==> src/rtl/hus_mixer.sv <==
// hus_mixer: frame-based multi-channel sample mixer.
// Each audio tick fetches one sample per channel over a req/ack port,
// scales it by the per-channel left/right volumes, accumulates, and
// presents a saturated stereo pair with a one-cycle strobe.
module hus_mixer #(
    parameter int CHN_NUM   = 32,
    parameter int AU_DIV    = 544,
    parameter int SMP_W     = 8,
    parameter int VOL_W     = 6,
    parameter int OUT_W     = 16,
    parameter int OUT_SHIFT = 2,
    localparam int CHN_W    = (CHN_NUM > 1) ? $clog2(CHN_NUM) : 1
) (
    input  logic             clk,
    input  logic             reset_n,
    input  logic             enable,
    input  logic             reg_we,
    input  logic [CHN_W:0]   reg_addr,
    input  logic [VOL_W-1:0] reg_wdata,
    output logic             smp_req,
    output logic [CHN_W-1:0] smp_chn,
    input  logic             smp_ack,
    input  logic [SMP_W-1:0] smp_data,
    output logic [OUT_W-1:0] out_l,
    output logic [OUT_W-1:0] out_r,
    output logic             out_stb,
    output logic             busy,
    output logic             overrun,
    input  logic             ovr_clr
);

    localparam int TICK_W = (AU_DIV > 1) ? $clog2(AU_DIV) : 1;
    localparam int PROD_W = SMP_W + VOL_W + 1;
    localparam int ACC_W  = PROD_W + $clog2(CHN_NUM);
    localparam int SAT_W  = ((ACC_W > OUT_W) ? ACC_W : OUT_W) + 1;

    localparam logic signed [SAT_W-1:0] SAT_MAX   = SAT_W'((2 ** (OUT_W - 1)) - 1);
    localparam logic signed [SAT_W-1:0] SAT_MIN   = ~SAT_MAX;
    localparam logic [TICK_W-1:0]       TICK_LAST = TICK_W'(AU_DIV - 1);
    localparam logic [CHN_W-1:0]        CHN_LAST  = CHN_W'(CHN_NUM - 1);

    typedef enum logic [2:0] {
        S_OFF,
        S_IDLE,
        S_BURST,
        S_MATH,
        S_OUT
    } state_e;

    state_e                  state_q, state_d;
    logic [TICK_W-1:0]       tick_q, tick_d;
    logic [CHN_W-1:0]        chn_q, chn_d;
    logic signed [SMP_W-1:0] smp_buf_q [CHN_NUM];
    logic [VOL_W-1:0]        vol_l_q [CHN_NUM];
    logic [VOL_W-1:0]        vol_r_q [CHN_NUM];
    logic signed [ACC_W-1:0] acc_l_q, acc_l_d;
    logic signed [ACC_W-1:0] acc_r_q, acc_r_d;
    logic signed [OUT_W-1:0] out_l_q, out_l_d;
    logic signed [OUT_W-1:0] out_r_q, out_r_d;
    logic                    out_stb_q, out_stb_d;
    logic                    ovr_q, ovr_d;

    logic                     au_stb;
    logic                     busy_w;
    logic                     chn_last;
    logic                     buf_we;
    logic [CHN_W-1:0]         wr_ch;
    logic                     wr_lr;
    logic                     wr_ok;
    logic signed [PROD_W-1:0] smp_x, vol_l_x, vol_r_x;
    logic signed [PROD_W-1:0] prod_l, prod_r;

    // Arithmetic shift then clamp to the signed output range.
    function automatic logic signed [OUT_W-1:0] sat_out(input logic signed [ACC_W-1:0] a);
        logic signed [SAT_W-1:0] w;
        w = SAT_W'(a >>> OUT_SHIFT);
        if (w > SAT_MAX) begin
            return SAT_MAX[OUT_W-1:0];
        end
        if (w < SAT_MIN) begin
            return SAT_MIN[OUT_W-1:0];
        end
        return w[OUT_W-1:0];
    endfunction

    // Audio tick divider: free-runs only while enabled.
    always_comb begin
        au_stb = enable && (tick_q == TICK_LAST);
        tick_d = (!enable || au_stb) ? '0 : tick_q + 1'b1;
    end

    // Decode of the volume register address and the per-channel products.
    always_comb begin
        wr_ch   = reg_addr[CHN_W:1];
        wr_lr   = reg_addr[0];
        wr_ok   = reg_we && ({1'b0, wr_ch} < (CHN_W + 1)'(CHN_NUM));
        chn_last = (chn_q == CHN_LAST);
        busy_w  = (state_q == S_BURST) || (state_q == S_MATH) || (state_q == S_OUT);
        smp_x   = PROD_W'(smp_buf_q[chn_q]);
        vol_l_x = PROD_W'(vol_l_q[chn_q]);
        vol_r_x = PROD_W'(vol_r_q[chn_q]);
        prod_l  = smp_x * vol_l_x;
        prod_r  = smp_x * vol_r_x;
    end

    // Next-state, channel counter, accumulator and output-register logic.
    always_comb begin
        state_d   = state_q;
        chn_d     = chn_q;
        acc_l_d   = acc_l_q;
        acc_r_d   = acc_r_q;
        out_l_d   = out_l_q;
        out_r_d   = out_r_q;
        out_stb_d = 1'b0;
        buf_we    = 1'b0;
        if (!enable) begin
            // Disabling abandons any partial frame; outputs keep their last values.
            state_d = S_OFF;
            chn_d   = '0;
        end else begin
            unique case (state_q)
                S_OFF: begin
                    state_d = S_IDLE;
                end
                S_IDLE: begin
                    if (au_stb) begin
                        state_d = S_BURST;
                        chn_d   = '0;
                        acc_l_d = '0;
                        acc_r_d = '0;
                    end
                end
                S_BURST: begin
                    if (smp_ack) begin
                        buf_we = 1'b1;
                        if (chn_last) begin
                            chn_d   = '0;
                            state_d = S_MATH;
                        end else begin
                            chn_d = chn_q + 1'b1;
                        end
                    end
                end
                S_MATH: begin
                    acc_l_d = acc_l_q + ACC_W'(prod_l);
                    acc_r_d = acc_r_q + ACC_W'(prod_r);
                    if (chn_last) begin
                        chn_d   = '0;
                        state_d = S_OUT;
                    end else begin
                        chn_d = chn_q + 1'b1;
                    end
                end
                S_OUT: begin
                    out_l_d   = sat_out(acc_l_q);
                    out_r_d   = sat_out(acc_r_q);
                    out_stb_d = 1'b1;
                    state_d   = S_IDLE;
                end
                default: begin
                    state_d = S_OFF;
                end
            endcase
        end
    end

    // Sticky overrun: a tick landing in an active frame sets it; set beats clear.
    always_comb begin
        if (au_stb && busy_w) begin
            ovr_d = 1'b1;
        end else if (ovr_clr) begin
            ovr_d = 1'b0;
        end else begin
            ovr_d = ovr_q;
        end
    end

    // State, counters, accumulators and output registers.
    always_ff @(posedge clk or negedge reset_n) begin
        if (!reset_n) begin
            state_q   <= S_OFF;
            tick_q    <= '0;
            chn_q     <= '0;
            acc_l_q   <= '0;
            acc_r_q   <= '0;
            out_l_q   <= '0;
            out_r_q   <= '0;
            out_stb_q <= 1'b0;
            ovr_q     <= 1'b0;
        end else begin
            state_q   <= state_d;
            tick_q    <= tick_d;
            chn_q     <= chn_d;
            acc_l_q   <= acc_l_d;
            acc_r_q   <= acc_r_d;
            out_l_q   <= out_l_d;
            out_r_q   <= out_r_d;
            out_stb_q <= out_stb_d;
            ovr_q     <= ovr_d;
        end
    end

    // Sample buffer filled during the fetch burst.
    always_ff @(posedge clk or negedge reset_n) begin
        if (!reset_n) begin
            smp_buf_q <= '{default: '0};
        end else if (buf_we) begin
            smp_buf_q[chn_q] <= smp_data;
        end
    end

    // Volume file; writes are accepted in every state.
    always_ff @(posedge clk or negedge reset_n) begin
        if (!reset_n) begin
            vol_l_q <= '{default: '0};
            vol_r_q <= '{default: '0};
        end else if (wr_ok) begin
            if (wr_lr) begin
                vol_r_q[wr_ch] <= reg_wdata;
            end else begin
                vol_l_q[wr_ch] <= reg_wdata;
            end
        end
    end

    assign smp_req = (state_q == S_BURST);
    assign smp_chn = chn_q;
    assign out_l   = out_l_q;
    assign out_r   = out_r_q;
    assign out_stb = out_stb_q;
    assign busy    = busy_w;
    assign overrun = ovr_q;

endmodule
==> config.mk <==
export PLATFORM = ihp-sg13g2
export DESIGN_NAME = hus_mixer
export DESIGN_NICKNAME = d
export VERILOG_FILES = /design/src/rtl/hus_mixer.sv
export SDC_FILE = /design/constraint.sdc
export NUM_CORES = 1
export LEC_CHECK = 0
export BUFFER_PORTS_ARGS = -buffer_cell sg13g2_buf_2
export CORE_ASPECT_RATIO = 1.25
export CORE_MARGIN = 30
export CORE_UTILIZATION = 57
export CTS_CLUSTER_DIAMETER = 30
export DETAILED_ROUTE_END_ITERATION = 7
export PLACE_DENSITY = 0.75
export REMOVE_ABC_BUFFERS = 1
export SETUP_SLACK_MARGIN = 0.05
export SLEW_MARGIN = 20
export SYNTH_ARGS = -nofsm -noshare
export SYNTH_HDL_FRONTEND = slang
export SYNTH_SLANG_ARGS = --single-unit
==> constraint.sdc <==
create_clock -name clk -period 5.85 [get_ports clk]
set_clock_uncertainty 0.15 [all_clocks]
set_input_delay 0 -clock clk [delete_from_list [all_inputs] [get_ports clk]]
set_output_delay 0 -clock clk [all_outputs]
set_load 0.02 [all_outputs]
==> flow_metrics.env, run 1 <==
export IMPL_wl_metal3_um=71800
export IMPL_rsz0062_at_grt="no"
export IMPL_initial_core_util=0.575
export IMPL_first_iter_violations=3188
export IMPL_final_max_slew_viol_count=0
export IMPL_p_seq_frac=0.359
export IMPL_p_switching_mw=6.15
export IMPL_power_density_mw_per_mm2=240
export IMPL_rows=112
export IMPL_min_from="reg_wdata[2]"
export IMPL_finalInstanceArea_mm2=0.0929
export IMPL_top_layer="Metal5"
export IMPL_cts_tree="built"
export IMPL_synth_area_mm2=0.0830
export IMPL_wl_metal2_um=92700
export IMPL_synth_warnings=1
export IMPL_tightest_slew_ns=0.951
export IMPL_violations="fanout limit"
export IMPL_start_kind="flip-flop"
export IMPL_num_antenna_cells=0
export IMPL_register_area_mm2=0.0359
export IMPL_setup_violations=0
export IMPL_worstPathRequired_ns=5.98
export IMPL_core_area_mm2=0.144
export IMPL_critical_path_max_fanout=8
export IMPL_holdPathStages=3
export IMPL_ys_ff_latch=732
export IMPL_cts_buffer_depth=4
export IMPL_p_int_mw=16.2
export IMPL_ys_seq_area_frac=0.432
export IMPL_finalHoldViolations=0
export IMPL_nNetsFinal=4874
export IMPL_final_util=0.644
export IMPL_numCtsBuffers=201
export IMPL_ant_nets=0
export IMPL_final_common_cell="mux2_1"
export IMPL_relSlewSlack=0.621
export IMPL_grt_first_pass_wirelength_um=271000
export IMPL_netlist_instances=4644
export IMPL_clock_latency_ns=0.41
export IMPL_critical_path_startpoint="smp_chn[0]"
export IMPL_fillers=6402
export IMPL_gr_total_overflow=0
export IMPL_synthDistinctLibCells=38
export IMPL_placed_cells=4607
export IMPL_p_comb_frac=0.277
export IMPL_drt_pass1_iter_count=5
export IMPL_final_cell_mix="mux2_1 (949), dfrbpq_1 (732), buf_1 (510), nand3_1 (315), nor2_1 (308)"
export IMPL_wire_per_inst_um=36.4
export IMPL_setup_ws_ns=0.409
export IMPL_p_leak_nw=4010
export IMPL_ff2ff_setup_slack_ns=0.41
export IMPL_drv_cap=0
export IMPL_postPlaceCellArea_mm2=0.0810
export IMPL_max_freq_mhz=184
export IMPL_period_share=0.930
export IMPL_io_pins=67
export IMPL_multiInputGateArea_mm2=0.0402
export IMPL_p_total_mw=22.3
export IMPL_layout_drive_gt1_share=0.0884
export IMPL_status="complete, but fails checks"
export IMPL_vias=37063
export IMPL_worstSetupPathType="flip-flop to flip-flop"
export IMPL_antenna_found_initial=0
export IMPL_area_growth_pct=11.9
export IMPL_worstPathArrival_ns=5.57
export IMPL_dpl_hpwl_um=133000
export IMPL_wl_um=181000
export IMPL_wl_metal4_um=15900
export IMPL_cts_sinks=732
export IMPL_vias_per_cell=7.46
export IMPL_num_tap_cells=0
export IMPL_ir_worst_vdd_mv=12.0
export IMPL_power_share_switching=0.275
export IMPL_timing_rr_start="smp_chn[0]"
export IMPL_die_area_mm2=0.195
export IMPL_synth_main_ff_cell="dfrbpq_1"
export IMPL_drv_fanout=1
export IMPL_finalCriticalPeriod_ns=5.44
export IMPL_p_clk_frac=0.364
export IMPL_grt_max_degree=17
export IMPL_endpoint_kind="flip-flop"
export IMPL_reg2regPathDepth=24
export IMPL_syn_area_per_cell_um2=17.9
export IMPL_cts_max_level=5
export IMPL_grt_pass1_vias=35826
export IMPL_hold_path_end="vol_r_q[32]"
export IMPL_portBuffers=66
export IMPL_path_clk_slew_ns=0.02
export IMPL_drc_errors=0
export IMPL_preCtsSetupSlack_ns=0.471
export IMPL_place_congestion=0.535
export IMPL_die_w_um=401
export IMPL_fin_cells=4966
export IMPL_min_path_type="input port to flip-flop"
export IMPL_grt_usage=0.117
export IMPL_cts_root_buf="buf_16"
export IMPL_r2r_end="acc_l_q[18]"
export IMPL_die_y_um=487
## worst max-delay path by stage
stage	end	slack (ns)	cells after the start
finish	acc_l_q[18]	0.41	24
global route	acc_l_q[18]	0.07	24
CTS	acc_r_q[18]	0.46	26
detailed placement	acc_r_q[18]	0.47	26
global placement	acc_r_q[18]	0.57	26
floorplan	acc_l_q[18]	-4.00	22
## cell usage after synthesis (all sizes together) (36+ instances only)
library cell,instances,share of area
nand3,315,0.034
nor3,57,0.0064
a21o,80,0.012
a22oi,76,0.0099
nand4,100,0.013
xor2,40,0.0070
nor2,318,0.028
nand2,301,0.026
dfrbpq,732,0.43
nand2b,36,0.0039
xnor2,148,0.026
buf,644,0.080
inv,65,0.0043
mux2,949,0.21
nor4,37,0.0070
and2,57,0.0062
o21ai,262,0.029
a21oi,116,0.013
a221oi,112,0.020
## flip-flops by register name, indices dropped and copies added (netlist names)
register / flops
tick_q: 10
overrun: 1
out_r: 16
out_stb: 1
acc_l_q: 20
smp_chn: 5
state_q: 3
acc_r_q: 20
vol_l_q: 192
smp_buf_q: 256
vol_r_q: 192
out_l: 16
## area by class of cell
type / instances / area share
clock inverter: 69 / 0.00586
timing repair buffer: 645 / 0.0564
multi-input combinational: 3203 / 0.432
clock buffer: 252 / 0.116
inverter: 65 / 0.00381
sequential: 732 / 0.386
## per-layer routing
metal   up-vias  global-route usage
Metal1    17454                   -
Metal2    17650               0.302
Metal3     1918               0.166
Metal4       41              0.0148
Metal5        -                   0
## critical path: stages, from the launching register on
cell and delay, ns:
dfrbpq_1 0.40, buf_2 0.21, buf_1 0.22, buf_1 0.22
mux2_1 0.20, nand3_1 0.08, nand4_1 0.25, nor4_2 0.46
xnor2_1 0.43, xnor2_1 0.29, o21ai_1 0.26, o21ai_1 0.37
xnor2_1 0.31, mux2_1 0.22, o21ai_1 0.09, a221oi_1 0.08
inv_1 0.09, a21oi_1 0.07, or2_1 0.13, o21ai_1 0.09
nand4_1 0.24, a21oi_2 0.12, xor2_1 0.14, a21oi_1 0.09
o21ai_1 0.09
## metrics by stage
stage,hold slack (ns),TNS [ns]
3_5_place_dp,0.0444,0
5_1_grt,0.0173,0
2_1_floorplan,-0.0635,-265.99
4_1_cts,0.0128,0
3_3_place_gp,0.0367,0
6_report,0.108,0
## power by group through the flow
stage	clock, mW	combinational [mW]	sequential (mW)
3_5_place_dp	0	6.03	8.06
3_3_place_gp	0	5.94	8.05
2_1_floorplan	0	5.12	8.21
6_report	8.13	6.19	8.03
4_1_cts	8.10	6.09	8.03
5_1_grt	8.34	6.71	8.08
## timing repair
item / in CTS / in global routing
endpoints found under the hold margin: 371 / 11
hold buffers: 31 / 6
setup endpoints to repair: 0 / 3
setup buffers: 0 / 1
resized for setup: 0 / 0
## cells by family after synthesis
group / share of synthesized area
AOI/OAI and AO/OA: 0.0835
xor gates and xnor gates: 0.0329
buffers and inverters: 0.0843
DFF: 0.432
muxes: 0.216
and+or+nand+nor: 0.151
Note: power is estimated with default switching activity, not from simulation.
==> run 2, diff against run 1 <==
--- a/config.mk
+++ b/config.mk
@@ -8,10 +8,9 @@
 export BUFFER_PORTS_ARGS = -buffer_cell sg13g2_buf_2
 export CORE_ASPECT_RATIO = 1.25
 export CORE_MARGIN = 30
-export CORE_UTILIZATION = 57
+export CORE_UTILIZATION = 35
 export CTS_CLUSTER_DIAMETER = 30
 export DETAILED_ROUTE_END_ITERATION = 7
-export PLACE_DENSITY = 0.75
 export REMOVE_ABC_BUFFERS = 1
 export SETUP_SLACK_MARGIN = 0.05
 export SLEW_MARGIN = 20
==> run 2 against run 1 <==
Compared with the run above: the run still ends with fanout limit unresolved; global-route usage decreased by 4.1 points; sequential share of layout area about the same; clock power decreased by 2.8%; total power decreased by 0.64%; worst setup slack improved by 0.050 ns; routed wire length about the same; sequential cell count unchanged; maximum frequency increased by 0.93%; first-iteration DRC count decreased by 23%; sequential power about the same; cell area about the same; count of clock-buffer cells in the layout decreased by 14; critical endpoint unchanged; largest cell class unchanged; largest power group is now registers; highest routed layer unchanged.
==> flow_metrics.env, run 2 (synthesis results as in run 1) <==
export IMPL_worstPathRequired_ns=5.98
export IMPL_die_area_mm2=0.300
export IMPL_drv_fanout=1
export IMPL_slowest_delay_ns=0.46
export IMPL_core_area_mm2=0.235
export IMPL_rows=143
export IMPL_critical_path_max_fanout=8
export IMPL_vias_per_cell=7.29
export IMPL_p_clk_frac=0.356
export IMPL_path_clk_slew_ns=0.02
export IMPL_fin_cells=4982
export IMPL_register_area_mm2=0.0359
export IMPL_ant_nets=0
export IMPL_multiInputGateArea_mm2=0.0402
export IMPL_rsz0062_at_grt="no"
export IMPL_area_growth_pct=11.9
export IMPL_violations="fanout limit"
export IMPL_worstSetupPathType="flip-flop to flip-flop"
export IMPL_cp_top_family="simple AND/OR/NAND/NOR gates"
export IMPL_portBuffers=66
export IMPL_cp_slowest_cell="nor4_2"
export IMPL_postPlaceCellArea_mm2=0.0812
export IMPL_cts_resized=0
export IMPL_antenna_found_initial=1
export IMPL_largest_reg_flops=256
export IMPL_p_switching_mw=6.18
export IMPL_timing_rr_start="smp_chn[1]"
export IMPL_status="complete, but fails checks"
export IMPL_finalInstanceArea_mm2=0.0929
export IMPL_critical_path_startpoint="smp_chn[1]"
export IMPL_drc_errors=0
export IMPL_setup_violations=0
export IMPL_holdPathStages=3
export IMPL_drt_pass1_iter_count=5
export IMPL_die_y_um=605
export IMPL_relSlewSlack=0.590
export IMPL_gr_total_overflow=0
export IMPL_cts_buffer_depth=4
export IMPL_worstPathArrival_ns=5.52
export IMPL_endpoint_kind="flip-flop"
export IMPL_path_buf_inv=5
export IMPL_cts_tree="built"
export IMPL_cts_sinks=732
export IMPL_min_path_type="input port to flip-flop"
export IMPL_die_w_um=496
export IMPL_grt_pass1_vias=36031
export IMPL_initial_core_util=0.353
export IMPL_io_pins=67
export IMPL_final_common_cell="mux2_1"
export IMPL_power_density_mw_per_mm2=239
export IMPL_min_from="smp_data[3]"
export IMPL_reg2regPathDepth=27
export IMPL_p_int_mw=16.0
export IMPL_crit_top_cell="buf_1"
export IMPL_r2r_end="acc_l_q[18]"
export IMPL_ff2ff_setup_slack_ns=0.46
export IMPL_dpl_hpwl_um=140000
export IMPL_period_share=0.922
export IMPL_fillers=13871
export IMPL_first_iter_violations=2452
export IMPL_place_congestion=0.498
export IMPL_clock_latency_ns=0.43
export IMPL_numCtsBuffers=194
export IMPL_finalCriticalPeriod_ns=5.39
export IMPL_power_share_switching=0.278
export IMPL_layout_drive_gt1_share=0.0829
export IMPL_finalHoldViolations=0
export IMPL_vias=36315
export IMPL_grt_max_degree=17
export IMPL_wire_per_inst_um=36.3
export IMPL_nNetsFinal=4900
export IMPL_cts_max_level=5
export IMPL_cts_hold_buf=44
export IMPL_cts_setup_buffers=0
export IMPL_final_cell_mix="mux2_1 (949), dfrbpq_1 (732), buf_1 (539), nand3_1 (315), nor2_1 (308)"
export IMPL_max_freq_mhz=185
export IMPL_placed_cells=4632
export IMPL_grt_first_pass_wirelength_um=270000
export IMPL_p_total_mw=22.2
export IMPL_top_regs="smp_buf_q: 256 flops, vol_l_q: 192 flops, vol_r_q: 192 flops"
export IMPL_p_comb_frac=0.283
export IMPL_hold_path_end="smp_buf_q[131]"
export IMPL_grt_usage=0.0762
export IMPL_whs_ns=0.0906
export IMPL_final_max_slew_viol_count=0
export IMPL_top_register="smp_buf_q"
export IMPL_wl_um=181000
export IMPL_num_antenna_cells=0
export IMPL_p_leak_nw=9620
export IMPL_num_tap_cells=0
export IMPL_drv_cap=0
export IMPL_cts_root_buf="buf_16"
export IMPL_tightest_slew_ns=1.03
export IMPL_start_kind="flip-flop"
export IMPL_ir_worst_vdd_mv=9.22
export IMPL_p_seq_frac=0.361
export IMPL_final_util=0.395
run 2: cell count changes in the layout (fill, tap and decap cells not counted), moves of 4 or more:
cell | before | now
inv_1 | 83 | 87
buf_1 | 510 | 539
buf_8 | 34 | 18
buf_2 | 94 | 89
inv_4 | 21 | 26
dlygate4sd3_1 | 37 | 46
inv_2 | 30 | 18
run 2: tightest hold or removal path: stages:
cell           delay [ns]
dlygate4sd3_1        0.36
buf_2                0.13
mux2_1               0.11
run 2: area by class of cell:
| cell class | count | share of cell area |
|---|---|---|
| inverter | 65 | 0.00381 |
| clock inverter | 66 | 0.00574 |
| clock buffer | 238 | 0.112 |
| timing repair buffer | 678 | 0.0596 |
| multi-input combinational | 3203 | 0.432 |
| sequential | 732 | 0.386 |
run 2: stage by stage:
| step | setup TNS (ns) | setup slack, ns |
|---|---|---|
| after global routing | 0 | 0.0518 |
| after detailed placement | 0 | 0.546 |
| after floorplan | -265.99 | -4.00 |
| after CTS | 0 | 0.531 |
| final | 0 | 0.459 |
| after global placement | 0 | 0.595 |
run 2: worst max-delay path by stage:
stage	depth (start not counted)	to
floorplan	22	acc_l_q[18]
global placement	25	acc_r_q[18]
detailed placement	25	acc_r_q[18]
CTS	25	acc_r_q[18]
global route	26	acc_r_q[18]
finish	27	acc_l_q[18]
run 2: layer usage:
metal	GRT usage	wire length [µm]	part of all wire
Metal5	0	144	0.00080
Metal4	0.00410	10400	0.058
Metal3	0.113	74200	0.41
Metal2	0.196	96100	0.53
run 2: power groups by stage:
stage / Sequential (mW) / Clock [mW] / Combinational [mW]
after floorplan: 8.21 / 0 / 5.12
after global placement: 8.05 / 0 / 6.07
after detailed placement: 8.06 / 0 / 6.18
after CTS: 8.02 / 7.91 / 6.22
after global routing: 8.08 / 8.13 / 6.85
final: 8.02 / 7.90 / 6.28
==> run 3, diff against run 2 <==
--- a/config.mk
+++ b/config.mk
@@ -8,7 +8,7 @@
 export BUFFER_PORTS_ARGS = -buffer_cell sg13g2_buf_2
 export CORE_ASPECT_RATIO = 1.25
 export CORE_MARGIN = 30
-export CORE_UTILIZATION = 35
+export CORE_UTILIZATION = 39
 export CTS_CLUSTER_DIAMETER = 30
 export DETAILED_ROUTE_END_ITERATION = 7
 export REMOVE_ABC_BUFFERS = 1
==> run 3 against run 2 <==
Compared with the run above: the flow still finishes with violations (fanout limit); routed wire length down 0.85%; core utilization up 4.6 points; die area down 9.2%; first-iteration DRC count down 1.3%; critical path type unchanged; largest power group is now clock; highest routed layer unchanged.
==> flow_metrics.env, run 3 (synthesis results as in run 1) <==
export IMPL_cts_tree="built"
export IMPL_whs_ns=0.107
export IMPL_first_iter_violations=2419
export IMPL_grt_pass1_vias=35722
export IMPL_grt_first_pass_wirelength_um=268000
export IMPL_wl_um=179000
export IMPL_start_kind="flip-flop"
export IMPL_clock_latency_ns=0.42
export IMPL_multiInputGateArea_mm2=0.0402
export IMPL_worstPathRequired_ns=5.97
export IMPL_portBuffers=66
export IMPL_drv_cap=0
export IMPL_io_pins=67
export IMPL_fin_cells=4978
export IMPL_placed_cells=4611
export IMPL_drc_errors=0
export IMPL_nNetsFinal=4888
export IMPL_dpl_hpwl_um=136000
export IMPL_min_path_type="input port to flip-flop"
export IMPL_rsz0062_at_grt="yes"
export IMPL_rows=136
export IMPL_final_cell_mix="mux2_1 (949), dfrbpq_1 (732), buf_1 (501), nand3_1 (315), nor2_1 (307)"
export IMPL_ant_nets=0
export IMPL_final_util=0.440
export IMPL_finalHoldViolations=0
export IMPL_fillers=12036
export IMPL_num_antenna_cells=0
export IMPL_setup_ws_ns=0.430
export IMPL_max_freq_mhz=185
export IMPL_power_density_mw_per_mm2=241
export IMPL_vias=36162
export IMPL_grt_max_degree=17
export IMPL_period_share=0.926
export IMPL_violations="fanout limit"
export IMPL_numCtsBuffers=200
export IMPL_die_area_mm2=0.272
export IMPL_endpoint_kind="flip-flop"
export IMPL_top_register="smp_buf_q"
export IMPL_setup_violations=0
export IMPL_initial_core_util=0.392
export IMPL_area_growth_pct=12.4
export IMPL_gr_total_overflow=0
export IMPL_path_clk_slew_ns=0.02
export IMPL_drv_fanout=1
export IMPL_cts_sinks=732
export IMPL_ir_worst_vdd_mv=7.33
export IMPL_num_tap_cells=0
export IMPL_die_y_um=576
export IMPL_final_max_slew_viol_count=0
export IMPL_cts_buffer_depth=4
export IMPL_top_regs="smp_buf_q: 256 flops, vol_l_q: 192 flops, vol_r_q: 192 flops"
export IMPL_preCtsSetupSlack_ns=0.510
export IMPL_critical_path_max_fanout=8
export IMPL_cts_root_buf="buf_16"
export IMPL_layout_drive_gt1_share=0.0906
export IMPL_wire_per_inst_um=36.0
export IMPL_antenna_found_initial=0
export IMPL_drt_pass1_iter_count=5
export IMPL_final_common_cell="mux2_1"
export IMPL_worstSetupPathType="flip-flop to flip-flop"
export IMPL_tightest_slew_ns=0.971
export IMPL_place_congestion=0.494
export IMPL_status="complete, but fails checks"
export IMPL_die_w_um=473
export IMPL_relSlewSlack=0.613
export IMPL_largest_reg_flops=256
export IMPL_register_area_mm2=0.0359
export IMPL_core_area_mm2=0.212
export IMPL_worstPathArrival_ns=5.54
export IMPL_cts_max_level=5
export IMPL_vias_per_cell=7.26
export IMPL_grt_usage=0.0831
export IMPL_finalCriticalPeriod_ns=5.42
export IMPL_p_leak_nw=8140
[run 3: cell count changes in the layout (fill, tap and decap cells not counted), moves of 3 or more]
cell and delta:
inv_1 -3, buf_8 +11, inv_2 +12, buf_1 -38, inv_4 -8, buf_2 +14, buf_16 +7
[run 3: final timing paths]
path,from,end,slack (ns),cells past startpoint
hold / removal,reg_wdata[1],vol_l_q[85],0.11,3
min in group asynchronous,reset_n,vol_l_q[44],0.27,3
max in group asynchronous,reset_n,smp_buf_q[48],3.70,9
setup / recovery,smp_chn[1],acc_l_q[18],0.43,27
setup reg to reg,smp_chn[1],acc_l_q[18],0.43,27
hold reg to reg,out_r[15],out_r[15],0.14,2
[run 3: layout make-up]
class / instances / share of cell area
inverter: 65 / 0.00379
multi-input combinational: 3203 / 0.431
clock buffer: 251 / 0.117
sequential: 732 / 0.384
timing repair buffer: 660 / 0.0592
clock inverter: 67 / 0.00554
[run 3: what timing repair did]
item	4_1_cts	5_1_grt
hold buffers	47	0
resized for setup	0	2
setup buffers	0	2
endpoints found under the setup margin	0	4
hold endpoints to repair	386	0
[run 3: layer usage]
metal | wire length [µm] | GRT usage | up-vias | part of all wire
Metal5 | 64 | 0 | - | 0.00036
Metal4 | 8400 | 0.00224 | 13 | 0.047
Metal3 | 75300 | 0.125 | 1186 | 0.42
Metal2 | 95500 | 0.214 | 17501 | 0.53
Metal1 | - | - | 17462 | -
[run 3: where the power goes]
part,internal [mW],switching (mW)
Clock,6.00,2.18
Combinational,2.58,3.69
Sequential,7.69,0.320
[run 3: metrics by stage]
step	power, mW	TNS [ns]	instance area (µm²)
4_1_cts	22.4	0	93300
2_1_floorplan	13.3	-265.99	76400
6_report	22.5	0	93300
5_1_grt	23.3	0	93300
3_3_place_gp	14.1	0	81100
3_5_place_dp	14.2	0	81100
[run 3: worst max-delay path, stage by stage, from the launching register on]
cell	delay [ns]
dfrbpq_1	0.26
buf_1	0.24
nor2b_1	0.48
buf_4	0.27
buf_1	0.25
nand3_1	0.17
nand4_1	0.15
or4_1	0.22
buf_1	0.24
buf_2	0.17
o21ai_1	0.10
a21oi_1	0.27
xnor2_1	0.32
xnor2_1	0.16
xnor2_1	0.12
xnor2_1	0.17
or3_1	0.21
and4_1	0.11
nor3_1	0.08
a21o_1	0.13
a21o_1	0.09
a221oi_1	0.06
o21ai_1	0.15
nand4_1	0.26
a21oi_2	0.12
xor2_1	0.13
a21oi_1	0.08
o21ai_1	0.11
